$ cat config.mk
export PLATFORM = asap7
export DESIGN_NAME = pu_driver
export DESIGN_NICKNAME = d
export VERILOG_FILES = /design/src/rtl/pu_driver.sv
export SDC_FILE = /design/constraint.sdc
export NUM_CORES = 1
export LEC_CHECK = 0
export ABC_CLOCK_PERIOD_IN_PS = 240
export BUFFER_PORTS_ARGS = -buffer_cell BUFx2_ASAP7_75t_R
export CAP_MARGIN = 5
export CORE_UTILIZATION = 28
export CORNER = TC
export DETAILED_ROUTE_END_ITERATION = 8
export MAX_ROUTING_LAYER = M5
export PLACE_DENSITY = 0.55
export SKIP_CTS_REPAIR_TIMING = 1
export SLEW_MARGIN = 5
export SYNTH_ARGS = -nofsm -noshare
export SYNTH_HDL_FRONTEND = slang
export SYNTH_SLANG_ARGS = --single-unit
$ cat constraint.sdc
# times in ps, capacitances in fF
create_clock -name clk -period 240 [get_ports clk]
set_input_delay 24 -clock clk [delete_from_list [all_inputs] [get_ports clk]]
set_output_delay 24 -clock clk [all_outputs]
set_load 0.5 [all_outputs]
$ cat src/rtl/pu_driver.sv
// pu_driver: operand sequencer and result collector for one 4-input
// dot-product processing unit. Latches an input vector on start, then for each
// neuron fetches a weight row, presents x/w operands to the PU, waits the PU
// latency, captures the result and offers it on a valid/ready stream.
// Optional feature macro: PU_DRIVER_RELU_EN (clamp negative results to zero).
module pu_driver #(
  parameter int N_NEURONS  = 4,
  parameter int IDX_W      = 8,
  parameter int PU_LATENCY = 1
) (
  input  logic             clk,
  input  logic             rst,
  input  logic             start,
  input  logic [31:0]      x1_in,
  input  logic [31:0]      x2_in,
  input  logic [31:0]      x3_in,
  input  logic [31:0]      x4_in,
  output logic             w_rd,
  output logic [IDX_W-1:0] w_addr,
  input  logic [127:0]     w_data,
  output logic [31:0]      pu_x1,
  output logic [31:0]      pu_x2,
  output logic [31:0]      pu_x3,
  output logic [31:0]      pu_x4,
  output logic [31:0]      pu_w1,
  output logic [31:0]      pu_w2,
  output logic [31:0]      pu_w3,
  output logic [31:0]      pu_w4,
  input  logic [31:0]      pu_result,
  output logic             out_valid,
  input  logic             out_ready,
  output logic [31:0]      out_data,
  output logic [IDX_W-1:0] out_index,
  output logic             busy,
  output logic             done
);

  // A combinational PU (latency 0) still gets one WAIT cycle.
  localparam int WAIT_CYC = (PU_LATENCY < 1) ? 1 : PU_LATENCY;
  localparam int CNT_W    = $clog2(WAIT_CYC + 1);
  localparam logic [CNT_W-1:0] LAST_CNT = CNT_W'(WAIT_CYC - 1);
  localparam logic [IDX_W-1:0] LAST_IDX = IDX_W'(N_NEURONS - 1);

  typedef enum logic [2:0] {
    S_IDLE  = 3'd0,
    S_FETCH = 3'd1,
    S_LOAD  = 3'd2,
    S_WAIT  = 3'd3,
    S_EMIT  = 3'd4,
    S_DONE  = 3'd5
  } state_e;

  state_e           state_q, state_d;
  logic [IDX_W-1:0] idx_q, idx_d;
  logic [CNT_W-1:0] cnt_q, cnt_d;
  logic             w_rd_q, w_rd_d;
  logic [IDX_W-1:0] w_addr_q, w_addr_d;
  logic [31:0]      pu_x1_q, pu_x1_d, pu_x2_q, pu_x2_d, pu_x3_q, pu_x3_d, pu_x4_q, pu_x4_d;
  logic [31:0]      pu_w1_q, pu_w1_d, pu_w2_q, pu_w2_d, pu_w3_q, pu_w3_d, pu_w4_q, pu_w4_d;
  logic             out_valid_q, out_valid_d;
  logic [31:0]      out_data_q, out_data_d;
  logic [IDX_W-1:0] out_index_q, out_index_d;
  logic             busy_q, busy_d;
  logic             done_q, done_d;

  // Result capture path; with the ReLU feature a set sign bit forces zero.
  function automatic logic [31:0] capture_result(input logic [31:0] r);
`ifdef PU_DRIVER_RELU_EN
    return r[31] ? 32'h0000_0000 : r;
`else
    return r;
`endif
  endfunction

  // Next-state and next-output computation for the sequencer.
  always_comb begin
    state_d     = state_q;
    idx_d       = idx_q;
    cnt_d       = cnt_q;
    w_rd_d      = 1'b0;
    w_addr_d    = w_addr_q;
    pu_x1_d     = pu_x1_q;
    pu_x2_d     = pu_x2_q;
    pu_x3_d     = pu_x3_q;
    pu_x4_d     = pu_x4_q;
    pu_w1_d     = pu_w1_q;
    pu_w2_d     = pu_w2_q;
    pu_w3_d     = pu_w3_q;
    pu_w4_d     = pu_w4_q;
    out_valid_d = out_valid_q;
    out_data_d  = out_data_q;
    out_index_d = out_index_q;
    busy_d      = busy_q;
    done_d      = 1'b0;
    case (state_q)
      S_IDLE: begin
        if (start) begin
          pu_x1_d  = x1_in;
          pu_x2_d  = x2_in;
          pu_x3_d  = x3_in;
          pu_x4_d  = x4_in;
          idx_d    = {IDX_W{1'b0}};
          w_rd_d   = 1'b1;
          w_addr_d = {IDX_W{1'b0}};
          busy_d   = 1'b1;
          state_d  = S_FETCH;
        end else begin
          busy_d   = 1'b0;
        end
      end
      S_FETCH: begin
        state_d = S_LOAD;
      end
      S_LOAD: begin
        pu_w1_d = w_data[31:0];
        pu_w2_d = w_data[63:32];
        pu_w3_d = w_data[95:64];
        pu_w4_d = w_data[127:96];
        cnt_d   = {CNT_W{1'b0}};
        state_d = S_WAIT;
      end
      S_WAIT: begin
        if (cnt_q == LAST_CNT) begin
          out_data_d  = capture_result(pu_result);
          out_index_d = idx_q;
          out_valid_d = 1'b1;
          cnt_d       = {CNT_W{1'b0}};
          state_d     = S_EMIT;
        end else begin
          cnt_d       = cnt_q + CNT_W'(1);
        end
      end
      S_EMIT: begin
        if (out_ready) begin
          out_valid_d = 1'b0;
          if (idx_q == LAST_IDX) begin
            done_d  = 1'b1;
            state_d = S_DONE;
          end else begin
            idx_d    = idx_q + IDX_W'(1);
            w_rd_d   = 1'b1;
            w_addr_d = idx_q + IDX_W'(1);
            state_d  = S_FETCH;
          end
        end else begin
          out_valid_d = 1'b1;
        end
      end
      S_DONE: begin
        busy_d  = 1'b0;
        state_d = S_IDLE;
      end
      default: begin
        out_valid_d = 1'b0;
        busy_d      = 1'b0;
        state_d     = S_IDLE;
      end
    endcase
  end

  // State and registered outputs, cleared by synchronous reset.
  always_ff @(posedge clk) begin
    if (rst) begin
      state_q     <= S_IDLE;
      idx_q       <= {IDX_W{1'b0}};
      cnt_q       <= {CNT_W{1'b0}};
      w_rd_q      <= 1'b0;
      w_addr_q    <= {IDX_W{1'b0}};
      pu_x1_q     <= 32'h0;
      pu_x2_q     <= 32'h0;
      pu_x3_q     <= 32'h0;
      pu_x4_q     <= 32'h0;
      pu_w1_q     <= 32'h0;
      pu_w2_q     <= 32'h0;
      pu_w3_q     <= 32'h0;
      pu_w4_q     <= 32'h0;
      out_valid_q <= 1'b0;
      out_data_q  <= 32'h0;
      out_index_q <= {IDX_W{1'b0}};
      busy_q      <= 1'b0;
      done_q      <= 1'b0;
    end else begin
      state_q     <= state_d;
      idx_q       <= idx_d;
      cnt_q       <= cnt_d;
      w_rd_q      <= w_rd_d;
      w_addr_q    <= w_addr_d;
      pu_x1_q     <= pu_x1_d;
      pu_x2_q     <= pu_x2_d;
      pu_x3_q     <= pu_x3_d;
      pu_x4_q     <= pu_x4_d;
      pu_w1_q     <= pu_w1_d;
      pu_w2_q     <= pu_w2_d;
      pu_w3_q     <= pu_w3_d;
      pu_w4_q     <= pu_w4_d;
      out_valid_q <= out_valid_d;
      out_data_q  <= out_data_d;
      out_index_q <= out_index_d;
      busy_q      <= busy_d;
      done_q      <= done_d;
    end
  end

  assign w_rd      = w_rd_q;
  assign w_addr    = w_addr_q;
  assign pu_x1     = pu_x1_q;
  assign pu_x2     = pu_x2_q;
  assign pu_x3     = pu_x3_q;
  assign pu_x4     = pu_x4_q;
  assign pu_w1     = pu_w1_q;
  assign pu_w2     = pu_w2_q;
  assign pu_w3     = pu_w3_q;
  assign pu_w4     = pu_w4_q;
  assign out_valid = out_valid_q;
  assign out_data  = out_data_q;
  assign out_index = out_index_q;
  assign busy      = busy_q;
  assign done      = done_q;

endmodule

* After elaboration in Yosys (flattened, before gate mapping) *
Index checks and enable logic that the tools add are counted.

word-level totals
  flip-flop bits (word level) = 312
  bits in latches = 0
  RAM bits = 0
  ROM bits = 0
  input bits = 292
  output and inout bits = 308
  logic and storage cells = 64
  memories kept = 0

operators by class
  $add $sub $neg = 2
  multipliers = 0
  div/mod/pow operators = 0
  order comparisons = 0
  equal/unequal tests = 10
  shift-type cells = 0
  mux-type cells = 20
  bitwise operators = 4
  reductions and logical operators = 11

operators by type and width
  kind                   count
  $mux W8                3
  $pmux W8 S2            1
  $pmux W3 S5            1
  $mux W3                4
  $add A8 B1 Y8 const B  1
  $eq A8 B2 Y1 const B   1
  $ne A2 B2 Y1 const B   4
  $reduce_or A4 Y1       2
  $mux W1                7
  $eq A3 B2 Y1 const B   2
  $eq A3 B3 Y1 const B   2
  $pmux W1 S2            3
  $reduce_and A2 Y1      3
  $not A1 Y1             4
  $reduce_and A4 Y1      1
  $reduce_bool A2 Y1     2
  $eq A3 B1 Y1 const B   1
  $logic_not A3 Y1       1
  $pmux W1 S3            1
  $reduce_and A3 Y1      1
  $reduce_or A3 Y1       1
  $add A1 B1 Y1 const B  1

* Logic depth before layout (Yosys ltp) *
Gate-level depths: netlist of run 1.

  word-level depth = 4
  depth in mapped cells = 7
  mapped depth without buffers = 5

* Least setup slack after synthesis of run 1 *
OpenSTA, ideal clock, no wires.

  path type = reg2reg
  from = register, netlist name w_addr[3]
  to = register w_addr_q[1], in the netlist w_addr[1]
  arrival time = 233.8 ps
  data required time = 219.5 ps
  setup slack = -14.3 ps
  stages on the path, launching flop included = 7
  buffers on the path = 1
  cells stage by stage = DFFHQNx1 BUFx6f AND5x1 AND5x1 OR3x2 OR2x2 AND4x2

RTL lines
  element               line  source
  end signal, assigned  168   w_addr_q <= {IDX_W{1'b0}};
  end signal, assigned  187   w_addr_q <= w_addr_d;
  end, declared         57    logic [IDX_W-1:0] w_addr_q, w_addr_d;

* Worst setup path in the final report of run 1 *
  from = register state_q[2]
  to = register pu_w1_q[16], in the netlist pu_w1[16]

on the way
  longest elaborated chain between the ends = 1

ends and longest elaborated chain
  element                 line  source
  start, declared         53    state_e state_q, state_d;
  start signal, assigned  183   state_q <= state_d;
  $eq A3 B2 Y1            95    case (state_q)
  end signal, assigned    192   pu_w1_q <= pu_w1_d;
  end, declared           59    logic [31:0] pu_w1_q, pu_w1_d, pu_w2_q, pu_w2_d, pu_w3_q, pu_w3_d, pu_w4_q, pu_w4_d;

Every way passes these cells.
A chain may end at the register's enable or synchronous reset.

==> impl_metrics.prom, run 1 <==
# TYPE chip_impl_metric gauge
chip_impl_info{name="status",value="finished with violations"} 1
chip_impl_info{name="violations",value="negative hold slack, negative setup slack"} 1
chip_impl_metric{name="final_setup_viols",unit=""} 280
chip_impl_metric{name="clock_sinks",unit=""} 311
chip_impl_info{name="rsz0062_at_grt",value="true"} 1
chip_impl_metric{name="power.density",unit="mW/mm^2"} 15200
chip_impl_metric{name="numPortBuffers",unit=""} 599
chip_impl_metric{name="comb_power_share",unit=""} 0.276
chip_impl_metric{name="clock_buffers_created_by_tritoncts",unit=""} 19
chip_impl_metric{name="detail_route.wl_per_cell",unit="um"} 2.16
chip_impl_metric{name="hold_slack",unit="ps"} -33.2
chip_impl_metric{name="die-area",unit="um^2"} 755
chip_impl_metric{name="cts-root-to-sink-buffers",unit=""} 3
chip_impl_metric{name="postSynthNetCount",unit=""} 1697
chip_impl_metric{name="yosysWarnings",unit=""} 1
chip_impl_metric{name="cts-htree-levels",unit=""} 1
chip_impl_metric{name="total_switching_power",unit="mW"} 1.11
chip_impl_metric{name="routed-via-count",unit=""} 17000
chip_impl_metric{name="detail_route.wirelength.m2",unit="um"} 2240
chip_impl_metric{name="totalPowerFinal",unit="mW"} 4.20
chip_impl_metric{name="io_pins",unit=""} 600
chip_impl_metric{name="rows",unit=""} 94
chip_impl_metric{name="sum_of_overflow_across_all_layers_after_global_routing",unit=""} 0
chip_impl_metric{name="synth.lib_cells_used.distinct",unit=""} 34
chip_impl_info{name="worst_min_delay_path_class",value="in -> reg"} 1
chip_impl_info{name="start_kind",value="flip-flop"} 1
chip_impl_metric{name="max_freq",unit="MHz"} 3720
chip_impl_metric{name="worstPathArrival",unit="ps"} 341
chip_impl_info{name="worst-setup-path-type",value="reg -> reg"} 1
chip_impl_metric{name="path_clk_slew",unit="ps"} 17
chip_impl_metric{name="postSynthRegisterBits",unit=""} 311
chip_impl_metric{name="grt_pass1_vias",unit=""} 13800
chip_impl_metric{name="clock_skew",unit="ps"} 8.23
chip_impl_metric{name="slew_headroom",unit=""} 0.451
chip_impl_info{name="endpoint_kind",value="flip-flop"} 1
chip_impl_metric{name="clk_latency",unit="ps"} 89
chip_impl_metric{name="vdd.ir_drop.worst",unit="uV"} 5890
chip_impl_metric{name="drt.antenna.violating_nets",unit=""} 0
chip_impl_metric{name="cellLeakagePower",unit="nW"} 271
chip_impl_metric{name="final_hold_viol_count",unit=""} 162
chip_impl_metric{name="grt_use_total",unit=""} 0.105
chip_impl_metric{name="synth_seq_area_share",unit=""} 0.499
chip_impl_metric{name="routed-wl-m3",unit="um"} 2490
chip_impl_metric{name="fp.dieH",unit="um"} 27.5
chip_impl_metric{name="placeable_core_region",unit="um^2"} 646
chip_impl_metric{name="detailed_place.area",unit="um^2"} 231
chip_impl_metric{name="post_synth_instance_area",unit="um^2"} 182
chip_impl_metric{name="seqPwrFrac",unit=""} 0.447
chip_impl_metric{name="min_period",unit="ps"} 269
chip_impl_metric{name="dieWidth",unit="um"} 27.5
chip_impl_metric{name="initialDrtViolationCount",unit=""} 339
chip_impl_info{name="cts_root_buffer",value="BUFx8_ASAP7_75t_R"} 1
chip_impl_metric{name="post-route-worst-setup-slack",unit="ps"} -29.2
chip_impl_metric{name="route.detailed.drc",unit=""} 0
chip_impl_metric{name="final_design_area_no_fill",unit="um^2"} 277
chip_impl_info{name="mostFrequentLayoutCell",value="BUFx2_ASAP7_75t_R"} 1
chip_impl_metric{name="min_period_over_period",unit=""} 1.12
chip_impl_info{name="most_frequent_cells_in_the_layout",value="1051 x BUFx2_ASAP7_75t_R, 311 x INVx1_ASAP7_75t_R, 310 x DFFHQNx1_ASAP7_75t_R"} 1
chip_impl_metric{name="routed_wirelength",unit="um"} 5830
chip_impl_metric{name="dr_wl_m4",unit="um"} 848
chip_impl_metric{name="placement.setup.worst_slack",unit="ps"} -28.5
chip_impl_metric{name="clkPwrFrac",unit=""} 0.277
chip_impl_metric{name="maximum_number_of_pins_on_one_net_before_global_route_repair",unit=""} 81
chip_impl_info{name="tritoncts",value="built"} 1
chip_impl_metric{name="timing.setup.tns",unit="ps"} -4211
chip_impl_metric{name="maxSlewViolCount",unit=""} 0
chip_impl_metric{name="dp_hpwl",unit="um"} 4040
chip_impl_metric{name="power_report.internal_total",unit="mW"} 3.09
chip_impl_metric{name="layout-area-overhead-vs-synth",unit="%"} 52.5
chip_impl_metric{name="route.detailed.vias_per_inst",unit=""} 6.32
chip_impl_metric{name="p_sw_frac",unit=""} 0.265
chip_impl_metric{name="synthesis.area_per_instance",unit="um^2"} 0.129
chip_impl_metric{name="cp.required",unit="ps"} 312
chip_impl_metric{name="diodes",unit=""} 0
chip_impl_metric{name="worst_slew_pin_slew",unit="ps"} 176
chip_impl_metric{name="cap_viol_max_count",unit=""} 0
chip_impl_metric{name="firstDrtPassIters",unit=""} 7
chip_impl_metric{name="post_route_cells_drive_above_1_share",unit=""} 0.624
chip_impl_metric{name="critical_path.max_fanout",unit=""} 9
chip_impl_metric{name="final_nets",unit=""} 2740
chip_impl_metric{name="initial_core_util",unit=""} 0.281
chip_impl_metric{name="grt_first_pass_wirelength",unit="um"} 7900
chip_impl_metric{name="syn_inst",unit=""} 1405
chip_impl_metric{name="finalWeightedCongestion",unit=""} 0.629
[state kept, by name, summed over array words and instances (netlist names), 3 cells and up]
name	cells
pu_w4	32
pu_x1	32
pu_w2	32
pu_w3	32
pu_x4	32
state_q	3
out_index	8
pu_w1	32
pu_x3	32
pu_x2	32
w_addr	8
out_data	32
[worst max-delay path: stages, from the launching register on]
cell	delay, ps
DFFHQNx1_ASAP7_75t_R	62
BUFx6f_ASAP7_75t_R	25
INVx8_ASAP7_75t_R	7
OR3x1_ASAP7_75t_R	31
BUFx10_ASAP7_75t_R	27
BUFx12f_ASAP7_75t_R	26
BUFx12f_ASAP7_75t_R	22
NAND2x1_ASAP7_75t_R	11
OA211x2_ASAP7_75t_R	28
[area by class of cell]
| class | instances | area [um^2] |
|---|---|---|
| clock buffers | 29 | 6.95 |
| fillers | 2955 | 368 |
| well taps | 236 | 6.88 |
| clock inverters | 4 | 0.569 |
| inverters | 314 | 13.9 |
| multi-input cells | 659 | 68.1 |
| flip-flops and latches | 311 | 90.7 |
| repair buffers | 1143 | 90.0 |
[power groups by stage]
stage          combinational [mW]  sequential (mW)  clock (mW)
6_report                     1.16             1.88        1.16
5_1_grt                      1.22             1.88        1.22
4_1_cts                     0.965             1.88        1.18
3_5_place_dp                0.960             1.93           0
3_3_place_gp                0.954             1.93           0
2_1_floorplan               0.628             1.92           0
[per-stage QoR]
step | instances | utilization
5_1_grt | 2696 | 0.429
2_1_floorplan | 1405 | -
3_3_place_gp | 2185 | 0.357
6_report | 2696 | 0.429
3_5_place_dp | 2185 | 0.357
4_1_cts | 2218 | 0.369
[cells in the mapped netlist]
cell                  number  area [um^2]
AND2x2_ASAP7_75t_R         1       0.0875
OAI21x1_ASAP7_75t_R        3        0.350
BUFx3_ASAP7_75t_R         13         1.14
BUFx10_ASAP7_75t_R         1        0.204
AND2x4_ASAP7_75t_R         1        0.146
OR3x2_ASAP7_75t_R          1        0.102
INVx8_ASAP7_75t_R          1        0.146
AO32x1_ASAP7_75t_R         1        0.117
INVx1_ASAP7_75t_R        312         13.6
OA21x2_ASAP7_75t_R         4        0.408
OA22x2_ASAP7_75t_R         1        0.146
AND4x2_ASAP7_75t_R         2        0.233
DFFHQNx1_ASAP7_75t_R     311         90.7
AND3x1_ASAP7_75t_R         5        0.437
AND5x1_ASAP7_75t_R         4        0.467
OR2x2_ASAP7_75t_R         35         3.06
AOI21x1_ASAP7_75t_R        3        0.350
BUFx12f_ASAP7_75t_R        2        0.525
INVx2_ASAP7_75t_R          1       0.0583
OA211x2_ASAP7_75t_R      298         34.8
AO21x1_ASAP7_75t_R       135         11.8
XOR2x2_ASAP7_75t_R         1        0.160
OR4x1_ASAP7_75t_R          1        0.102
NAND2x2_ASAP7_75t_R        1        0.146
BUFx6f_ASAP7_75t_R         4        0.583
AOI221x1_ASAP7_75t_R       1        0.204
OR5x1_ASAP7_75t_R          1        0.117
AND4x1_ASAP7_75t_R         2        0.204
NOR2x2_ASAP7_75t_R         1        0.146
OR4x2_ASAP7_75t_R          2        0.233
NAND2x1_ASAP7_75t_R      142         12.4
BUFx2_ASAP7_75t_R        101         7.36
OR3x1_ASAP7_75t_R          8        0.700
NOR2x1_ASAP7_75t_R         5        0.437
[cells by family (layout without fill, tap and decap cells)]
group,count (synthesis),in the layout,synth area share
compound gates,446,446,0.265
xor+xnor,1,1,0.000883
buf+inv,435,1490,0.130
flops,311,311,0.499
simple gates,212,212,0.105
[final timing paths]
| kind | from | end | slack [ps] | depth (start not counted) |
|---|---|---|---|---|
| worst min register to register | out_data[5] | out_data[5] | 76 | 2 |
| worst min-delay path | w_data[43] | pu_w2[11] | -33 | 2 |
| worst max-delay path | state_q[2] | pu_w1[16] | -29 | 8 |
| worst max register to register | state_q[2] | pu_w1[16] | -29 | 8 |
[layer usage]
layer / part of all wire / up-vias / GRT usage
M5: 0.044 / 0 / 0.0260
M4: 0.15 / 290 / 0.0534
M2: 0.38 / 8832 / 0.187
M6: 0 / 0 / -
M1: - / 6668 / -
M3: 0.43 / 1254 / 0.136
M7: 0 / - / -
Power figures use the tool's default switching activity.
==> run 2, diff against run 1 <==
--- a/config.mk
+++ b/config.mk
@@ -5,14 +5,14 @@
 export SDC_FILE = /design/constraint.sdc
 export NUM_CORES = 1
 export LEC_CHECK = 0
-export ABC_CLOCK_PERIOD_IN_PS = 240
+export ABC_CLOCK_PERIOD_IN_PS = 350
 export BUFFER_PORTS_ARGS = -buffer_cell BUFx2_ASAP7_75t_R
 export CAP_MARGIN = 5
 export CORE_UTILIZATION = 28
 export CORNER = TC
 export DETAILED_ROUTE_END_ITERATION = 8
 export MAX_ROUTING_LAYER = M5
-export PLACE_DENSITY = 0.55
+export PLACE_DENSITY = 0.53
 export SKIP_CTS_REPAIR_TIMING = 1
 export SLEW_MARGIN = 5
 export SYNTH_ARGS = -nofsm -noshare
==> constraint.sdc (replaced) <==
# times in ps, capacitances in fF
create_clock -name clk -period 350 [get_ports clk]
set_input_delay 35 -clock clk [delete_from_list [all_inputs] [get_ports clk]]
set_output_delay 35 -clock clk [all_outputs]
set_load 0.5 [all_outputs]
==> impl_metrics.prom, run 2 (synthesis results as in run 1) <==
# TYPE chip_impl_metric gauge
chip_impl_metric{name="power.density",unit="mW/mm^2"} 10600
chip_impl_info{name="endpoint_kind",value="flip-flop"} 1
chip_impl_metric{name="routed_wirelength",unit="um"} 5540
chip_impl_metric{name="rows",unit=""} 94
chip_impl_metric{name="route.detailed.drc",unit=""} 0
chip_impl_metric{name="diodes",unit=""} 0
chip_impl_metric{name="reg2reg_setup_slack",unit="ps"} 32
chip_impl_metric{name="finalWeightedCongestion",unit=""} 0.621
chip_impl_metric{name="timing.setup.tns",unit="ps"} 0
chip_impl_metric{name="totalPowerFinal",unit="mW"} 2.81
chip_impl_metric{name="hold_slack",unit="ps"} -22.5
chip_impl_metric{name="die-area",unit="um^2"} 755
chip_impl_metric{name="slew_headroom",unit=""} 0.404
chip_impl_metric{name="worst_slew_pin_slew",unit="ps"} 191
chip_impl_metric{name="max_freq",unit="MHz"} 3140
chip_impl_info{name="worst_min_delay_path_class",value="in -> reg"} 1
chip_impl_info{name="worstHoldEndpoint",value="pu_w4[12]"} 1
chip_impl_metric{name="vdd.ir_drop.worst",unit="uV"} 4550
chip_impl_metric{name="initialDrtViolationCount",unit=""} 336
chip_impl_info{name="violations",value="negative hold slack"} 1
chip_impl_metric{name="maxSlewViolCount",unit=""} 0
chip_impl_metric{name="fillers",unit=""} 3019
chip_impl_metric{name="clock_skew",unit="ps"} 9.49
chip_impl_metric{name="cts-htree-levels",unit=""} 1
chip_impl_metric{name="critical_path.max_fanout",unit=""} 61
chip_impl_info{name="critical_path.reg2reg.startpoint",value="state_q[0]"} 1
chip_impl_metric{name="grt_pass1_vias",unit=""} 13300
chip_impl_metric{name="clock_sinks",unit=""} 311
chip_impl_metric{name="path_clk_slew",unit="ps"} 19
chip_impl_metric{name="dp_hpwl",unit="um"} 3890
chip_impl_metric{name="fp.dieH",unit="um"} 27.5
chip_impl_info{name="cts_root_buffer",value="BUFx8_ASAP7_75t_R"} 1
chip_impl_metric{name="grt_first_pass_wirelength",unit="um"} 7720
chip_impl_metric{name="post_route_cells_drive_above_1_share",unit=""} 0.608
chip_impl_metric{name="drt.antenna.violating_nets",unit=""} 0
chip_impl_metric{name="final_hold_viol_count",unit=""} 60
chip_impl_metric{name="io_pins",unit=""} 600
chip_impl_metric{name="final_nets",unit=""} 2663
chip_impl_metric{name="clock_buffers_created_by_tritoncts",unit=""} 19
chip_impl_info{name="tritoncts",value="built"} 1
chip_impl_metric{name="layout-area-overhead-vs-synth",unit="%"} 46.0
chip_impl_metric{name="maximum_number_of_pins_on_one_net_before_global_route_repair",unit=""} 91
chip_impl_metric{name="sum_of_overflow_across_all_layers_after_global_routing",unit=""} 0
chip_impl_info{name="most_frequent_cells_in_the_layout",value="1038 x BUFx2_ASAP7_75t_R, 312 x INVx1_ASAP7_75t_R, 311 x DFFHQNx1_ASAP7_75t_R"} 1
chip_impl_metric{name="final_setup_viols",unit=""} 0
chip_impl_info{name="rsz0062_at_grt",value="false"} 1
chip_impl_metric{name="worst-r2r-cell-count",unit=""} 6
chip_impl_metric{name="route.detailed.vias_per_inst",unit=""} 6.31
chip_impl_metric{name="placeable_core_region",unit="um^2"} 646
chip_impl_metric{name="grt_use_total",unit=""} 0.103
chip_impl_info{name="mostFrequentLayoutCell",value="BUFx2_ASAP7_75t_R"} 1
chip_impl_metric{name="detail_route.wl_per_cell",unit="um"} 2.12
chip_impl_metric{name="initial_core_util",unit=""} 0.281
chip_impl_metric{name="placed_cells",unit=""} 2148
chip_impl_metric{name="cellLeakagePower",unit="nW"} 248
chip_impl_info{name="timing.hold.worst.start",value="w_data[108]"} 1
chip_impl_info{name="critical_path.reg2reg.endpoint",value="pu_w1[28]"} 1
chip_impl_info{name="status",value="finished with violations"} 1
chip_impl_metric{name="cp.required",unit="ps"} 421
chip_impl_metric{name="firstDrtPassIters",unit=""} 4
chip_impl_metric{name="routed-via-count",unit=""} 16500
chip_impl_metric{name="numPortBuffers",unit=""} 599
chip_impl_metric{name="min_period_over_period",unit=""} 0.910
chip_impl_metric{name="dieWidth",unit="um"} 27.5
chip_impl_metric{name="clk_latency",unit="ps"} 89
chip_impl_info{name="start_kind",value="flip-flop"} 1
chip_impl_metric{name="min_period",unit="ps"} 318
chip_impl_metric{name="worstPathArrival",unit="ps"} 389
chip_impl_info{name="worst-setup-path-type",value="reg -> reg"} 1
chip_impl_metric{name="cap_viol_max_count",unit=""} 0
chip_impl_metric{name="cts-root-to-sink-buffers",unit=""} 3
chip_impl_metric{name="number_of_cells_in_the_finished_layout_apart_from_fillers",unit=""} 2619
chip_impl_metric{name="number_of_cells_traversed_by_the_worst_hold_path",unit=""} 2
[run 2: changes by cell type in the layout (fill, tap and decap cells not counted), sizes merged]
cell | before | now
BUF | 1172 | 1094
CKINVDC | 1 | 0
INV | 317 | 319
[run 2: metrics by stage]
step                area (um^2)   util  worst slack [ps]
CTS                         233  0.362              48.9
finish                      265  0.411              31.6
floorplan                   182      -              95.7
global route                265  0.411              17.7
global placement            226  0.350              50.7
detailed placement          226  0.350              48.0
[run 2: worst max-delay path by stage]
stage / slack (ps) / depth (start not counted) / startpoint / to
6_report: 32 / 6 / state_q[0] / pu_w1[28]
5_1_grt: 18 / 6 / state_q[0] / pu_w1[28]
4_1_cts: 49 / 6 / state_q[0] / pu_w3[25]
3_5_place_dp: 48 / 6 / state_q[0] / pu_w2[19]
3_3_place_gp: 51 / 5 / state_q[2] / pu_x1[30]
2_1_floorplan: 96 / 6 / w_addr[3] / w_addr[1]
[run 2: routing by layer]
layer	track usage	up-vias	wire, um
M1	-	6514	-
M2	0.188	8446	2160
M3	0.128	1287	2270
M4	0.0531	281	840
M5	0.0269	0	271
M6	-	0	0
M7	-	-	0
[run 2: final cells by class]
cell class	instances	area [um^2]	share of cell area
timing repair buffer	1066	79.1	0.298
inverter	314	13.9	0.0524
clock inverter	5	0.481	0.00181
clock buffer	28	6.97	0.0263
tap	236	6.88	0.0259
sequential	311	90.7	0.342
multi-input combinational	659	67.3	0.254
[run 2: critical path, stage by stage (launching register included)]
cell                  delay, ps
DFFHQNx1_ASAP7_75t_R         88
INVx1_ASAP7_75t_R            27
OR3x1_ASAP7_75t_R            37
BUFx6f_ASAP7_75t_R           23
BUFx10_ASAP7_75t_R           34
NAND2x1_ASAP7_75t_R          25
OA211x2_ASAP7_75t_R          30
[run 2: where the power goes]
part,switching [mW],internal [mW]
registers,0.0559,1.23
logic,0.304,0.415
clock network,0.385,0.420
==> run 3, diff against run 2 <==
--- a/config.mk
+++ b/config.mk
@@ -5,14 +5,15 @@
 export SDC_FILE = /design/constraint.sdc
 export NUM_CORES = 1
 export LEC_CHECK = 0
-export ABC_CLOCK_PERIOD_IN_PS = 350
+export ABC_AREA = 1
+export ABC_CLOCK_PERIOD_IN_PS = 260
 export BUFFER_PORTS_ARGS = -buffer_cell BUFx2_ASAP7_75t_R
 export CAP_MARGIN = 5
 export CORE_UTILIZATION = 28
 export CORNER = TC
 export DETAILED_ROUTE_END_ITERATION = 8
 export MAX_ROUTING_LAYER = M5
-export PLACE_DENSITY = 0.53
+export PLACE_DENSITY = 0.55
 export SKIP_CTS_REPAIR_TIMING = 1
 export SLEW_MARGIN = 5
 export SYNTH_ARGS = -nofsm -noshare
==> constraint.sdc (replaced) <==
# times in ps, capacitances in fF
create_clock -name clk -period 260 [get_ports clk]
set_input_delay 26 -clock clk [delete_from_list [all_inputs] [get_ports clk]]
set_output_delay 26 -clock clk [all_outputs]
set_load 0.5 [all_outputs]
==> impl_metrics.prom, run 3 <==
# TYPE chip_impl_metric gauge
chip_impl_info{name="status",value="finished with violations"} 1
chip_impl_info{name="violations",value="negative hold slack, negative setup slack"} 1
chip_impl_metric{name="dieWidth",unit="um"} 27.8
chip_impl_info{name="worst_min_delay_path_class",value="in -> reg"} 1
chip_impl_metric{name="diodes",unit=""} 0
chip_impl_metric{name="route.detailed.vias_per_inst",unit=""} 6.44
chip_impl_metric{name="postSynthRegisterBits",unit=""} 311
chip_impl_metric{name="hold_slack",unit="ps"} -13.1
chip_impl_metric{name="power_report.internal_total",unit="mW"} 2.87
chip_impl_metric{name="critical_path.max_fanout",unit=""} 20
chip_impl_metric{name="p_sw_frac",unit=""} 0.260
chip_impl_metric{name="post_route_cells_drive_above_1_share",unit=""} 0.671
chip_impl_metric{name="min_period_over_period",unit=""} 1.03
chip_impl_metric{name="synth_seq_area_share",unit=""} 0.486
chip_impl_metric{name="final_setup_viols",unit=""} 140
chip_impl_metric{name="worst_slew_pin_slew",unit="ps"} 83.7
chip_impl_metric{name="initial_core_util",unit=""} 0.283
chip_impl_metric{name="path_clk_slew",unit="ps"} 19
chip_impl_metric{name="synth_top_area_share",unit=""} 0.486
chip_impl_metric{name="initialDrtViolationCount",unit=""} 226
chip_impl_metric{name="grt_first_pass_wirelength",unit="um"} 8320
chip_impl_metric{name="reg2reg_setup_slack",unit="ps"} -8
chip_impl_metric{name="detailed_place.area",unit="um^2"} 235
chip_impl_info{name="cts_root_buffer",value="BUFx8_ASAP7_75t_R"} 1
chip_impl_info{name="mostFrequentLayoutCell",value="BUFx2_ASAP7_75t_R"} 1
chip_impl_metric{name="clkPwrFrac",unit=""} 0.285
chip_impl_metric{name="grt_use_total",unit=""} 0.110
chip_impl_metric{name="layout-area-overhead-vs-synth",unit="%"} 50.5
chip_impl_metric{name="io_pins",unit=""} 600
chip_impl_info{name="tritoncts",value="built"} 1
chip_impl_metric{name="slew_headroom",unit=""} 0.738
chip_impl_metric{name="dp_hpwl",unit="um"} 4400
chip_impl_metric{name="cts-htree-levels",unit=""} 1
chip_impl_metric{name="synth.lib_cells_used.distinct",unit=""} 27
chip_impl_metric{name="placeable_core_region",unit="um^2"} 661
chip_impl_metric{name="die-area",unit="um^2"} 774
chip_impl_metric{name="cts-root-to-sink-buffers",unit=""} 3
chip_impl_info{name="start_kind",value="flip-flop"} 1
chip_impl_metric{name="route.detailed.drc",unit=""} 0
chip_impl_metric{name="grt_pass1_vias",unit=""} 14300
chip_impl_metric{name="synthesis.area_per_instance",unit="um^2"} 0.130
chip_impl_metric{name="fillers",unit=""} 3213
chip_impl_metric{name="vdd.ir_drop.worst",unit="uV"} 6080
chip_impl_metric{name="clock_skew",unit="ps"} 12.3
chip_impl_metric{name="final_nets",unit=""} 2766
chip_impl_metric{name="postSynthNetCount",unit=""} 1730
chip_impl_metric{name="comb_power_share",unit=""} 0.275
chip_impl_info{name="yosys.area.top_type",value="DFFHQNx1_ASAP7_75t_R"} 1
chip_impl_metric{name="numPortBuffers",unit=""} 599
chip_impl_metric{name="finalWeightedCongestion",unit=""} 0.673
chip_impl_info{name="rsz0062_at_grt",value="true"} 1
chip_impl_metric{name="detail_route.wl_per_cell",unit="um"} 2.26
chip_impl_metric{name="seqPwrFrac",unit=""} 0.441
chip_impl_metric{name="clock_sinks",unit=""} 311
chip_impl_metric{name="syn_inst",unit=""} 1438
chip_impl_metric{name="drt.antenna.violating_nets",unit=""} 0
chip_impl_metric{name="cellLeakagePower",unit="nW"} 278
chip_impl_info{name="endpoint_kind",value="flip-flop"} 1
chip_impl_info{name="synth_flop_cell",value="DFFHQNx1_ASAP7_75t_R"} 1
chip_impl_metric{name="worstPathArrival",unit="ps"} 342
chip_impl_metric{name="async_reset_ff_frac",unit=""} 0
chip_impl_metric{name="post_synth_instance_area",unit="um^2"} 187
chip_impl_metric{name="cp.required",unit="ps"} 334
chip_impl_metric{name="firstDrtPassIters",unit=""} 4
chip_impl_metric{name="maximum_number_of_pins_on_one_net_before_global_route_repair",unit=""} 57
chip_impl_metric{name="cap_viol_max_count",unit=""} 0
chip_impl_metric{name="maxSlewViolCount",unit=""} 0
chip_impl_metric{name="clock_buffers_created_by_tritoncts",unit=""} 19
chip_impl_info{name="worst-setup-path-type",value="reg -> reg"} 1
chip_impl_info{name="post_synth_main_area_contributors",value="DFFHQNx1_ASAP7_75t_R 49%, OA21x2_ASAP7_75t_R 19%, OA211x2_ASAP7_75t_R 8.1%"} 1
chip_impl_info{name="most_frequent_cells_in_the_layout",value="1057 x BUFx2_ASAP7_75t_R, 340 x OA21x2_ASAP7_75t_R, 314 x INVx1_ASAP7_75t_R"} 1
chip_impl_metric{name="max_freq",unit="MHz"} 3730
chip_impl_metric{name="power.density",unit="mW/mm^2"} 13800
chip_impl_metric{name="clk_latency",unit="ps"} 91
chip_impl_info{name="synth.most_common_cell",value="OA21x2_ASAP7_75t_R"} 1
chip_impl_metric{name="routed-via-count",unit=""} 17500
chip_impl_metric{name="routed_wirelength",unit="um"} 6150
chip_impl_metric{name="post-route-worst-setup-slack",unit="ps"} -8.36
chip_impl_metric{name="total_switching_power",unit="mW"} 1.01
chip_impl_metric{name="rows",unit=""} 95
chip_impl_info{name="synth_top_cells_by_count",value="340 x OA21x2_ASAP7_75t_R, 317 x INVx1_ASAP7_75t_R, 311 x DFFHQNx1_ASAP7_75t_R"} 1
chip_impl_metric{name="sum_of_overflow_across_all_layers_after_global_routing",unit=""} 0
chip_impl_metric{name="final_core_util",unit=""} 0.425
chip_impl_metric{name="yosysWarnings",unit=""} 1
chip_impl_metric{name="fp.dieH",unit="um"} 27.8
chip_impl_metric{name="min_period",unit="ps"} 268
chip_impl_metric{name="final_hold_viol_count",unit=""} 87
chip_impl_metric{name="final_design_area_no_fill",unit="um^2"} 281
==> run 3: changes by cell type in the layout (fill, tap and decap cells not counted), sizes merged, moves of 3 or more <==
| cell | delta |
|---|---|
| OA21 | +336 |
| OA211 | -169 |
| AO21 | -131 |
| OR4 | +125 |
| NAND2 | -115 |
| BUF | +78 |
| OR2 | -33 |
| AOI21 | +10 |
| NOR2 | +10 |
| OR3 | -7 |
| AND5 | -4 |
| INV | +4 |
| AND4 | -3 |
==> run 3: worst max-delay path, stage by stage (launching register included) <==
cell and delay [ps]:
DFFHQNx3_ASAP7_75t_R 79, NAND2x2_ASAP7_75t_R 21, NOR2x2_ASAP7_75t_R 15, NAND2x2_ASAP7_75t_R 18, BUFx6f_ASAP7_75t_R 27, BUFx12f_ASAP7_75t_R 23, OA21x2_ASAP7_75t_R 29, OA21x2_ASAP7_75t_R 21
==> run 3: metrics by stage <==
step	hold WS [ps]	setup slack (ps)	TNS, ps	power, mW	std cells
after detailed placement	53.6	-8.10	-323	2.64	2214
after floorplan	36.8	5.68	0	2.32	1438
final	-13.1	-8.36	-507	3.88	2722
after global routing	-15.8	-15.9	-2316	3.99	2722
after CTS	-47.2	-14.7	-1970	3.72	2245
after global placement	53.4	-10.3	-591	2.64	2214
==> run 3: path summary, 6_finish.rpt <==
kind,from,to,cells past startpoint
worst min-delay path,w_data[118],pu_w4[22],3
worst min register to register,pu_x3[10],pu_x3[10],2
worst max-delay path,state_q[1],pu_x4[16],7
worst max register to register,state_q[1],pu_x4[16],7
==> run 3: final cells by class <==
class	instances	area, um^2	share of cell area
clock buffer	29	7.38	0.0262
inverter	321	14.4	0.0511
timing repair buffer	1143	90.3	0.321
clock inverter	2	0.175	0.000623
tap	238	6.94	0.0247
sequential	311	90.7	0.323
multi-input combinational	678	71.2	0.253
==> run 3: routing by layer <==
layer,track usage,routed length (um),share of wire
M2,0.183,2170,0.35
M6,-,0,0
M3,0.158,2800,0.46
M7,-,0,0
M4,0.0306,657,0.11
M5,0.0455,521,0.085
==> run 3: kinds of logic (layout without fill, tap and decap cells) <==
logic type / count (synthesis) / in the layout / synth area share
compound gates: 491 / 492 / 0.280
buf+inv: 450 / 1495 / 0.135
flops: 311 / 311 / 0.486
simple gates: 185 / 185 / 0.0993
xor+xnor: 1 / 1 / 0.000859
==> run 3: power groups by stage <==
stage	combinational [mW]	sequential, mW	clock (mW)
final	1.06	1.71	1.10
after global routing	1.12	1.71	1.16
after CTS	0.887	1.71	1.12
after detailed placement	0.881	1.76	0
after global placement	0.880	1.76	0
after floorplan	0.561	1.76	0
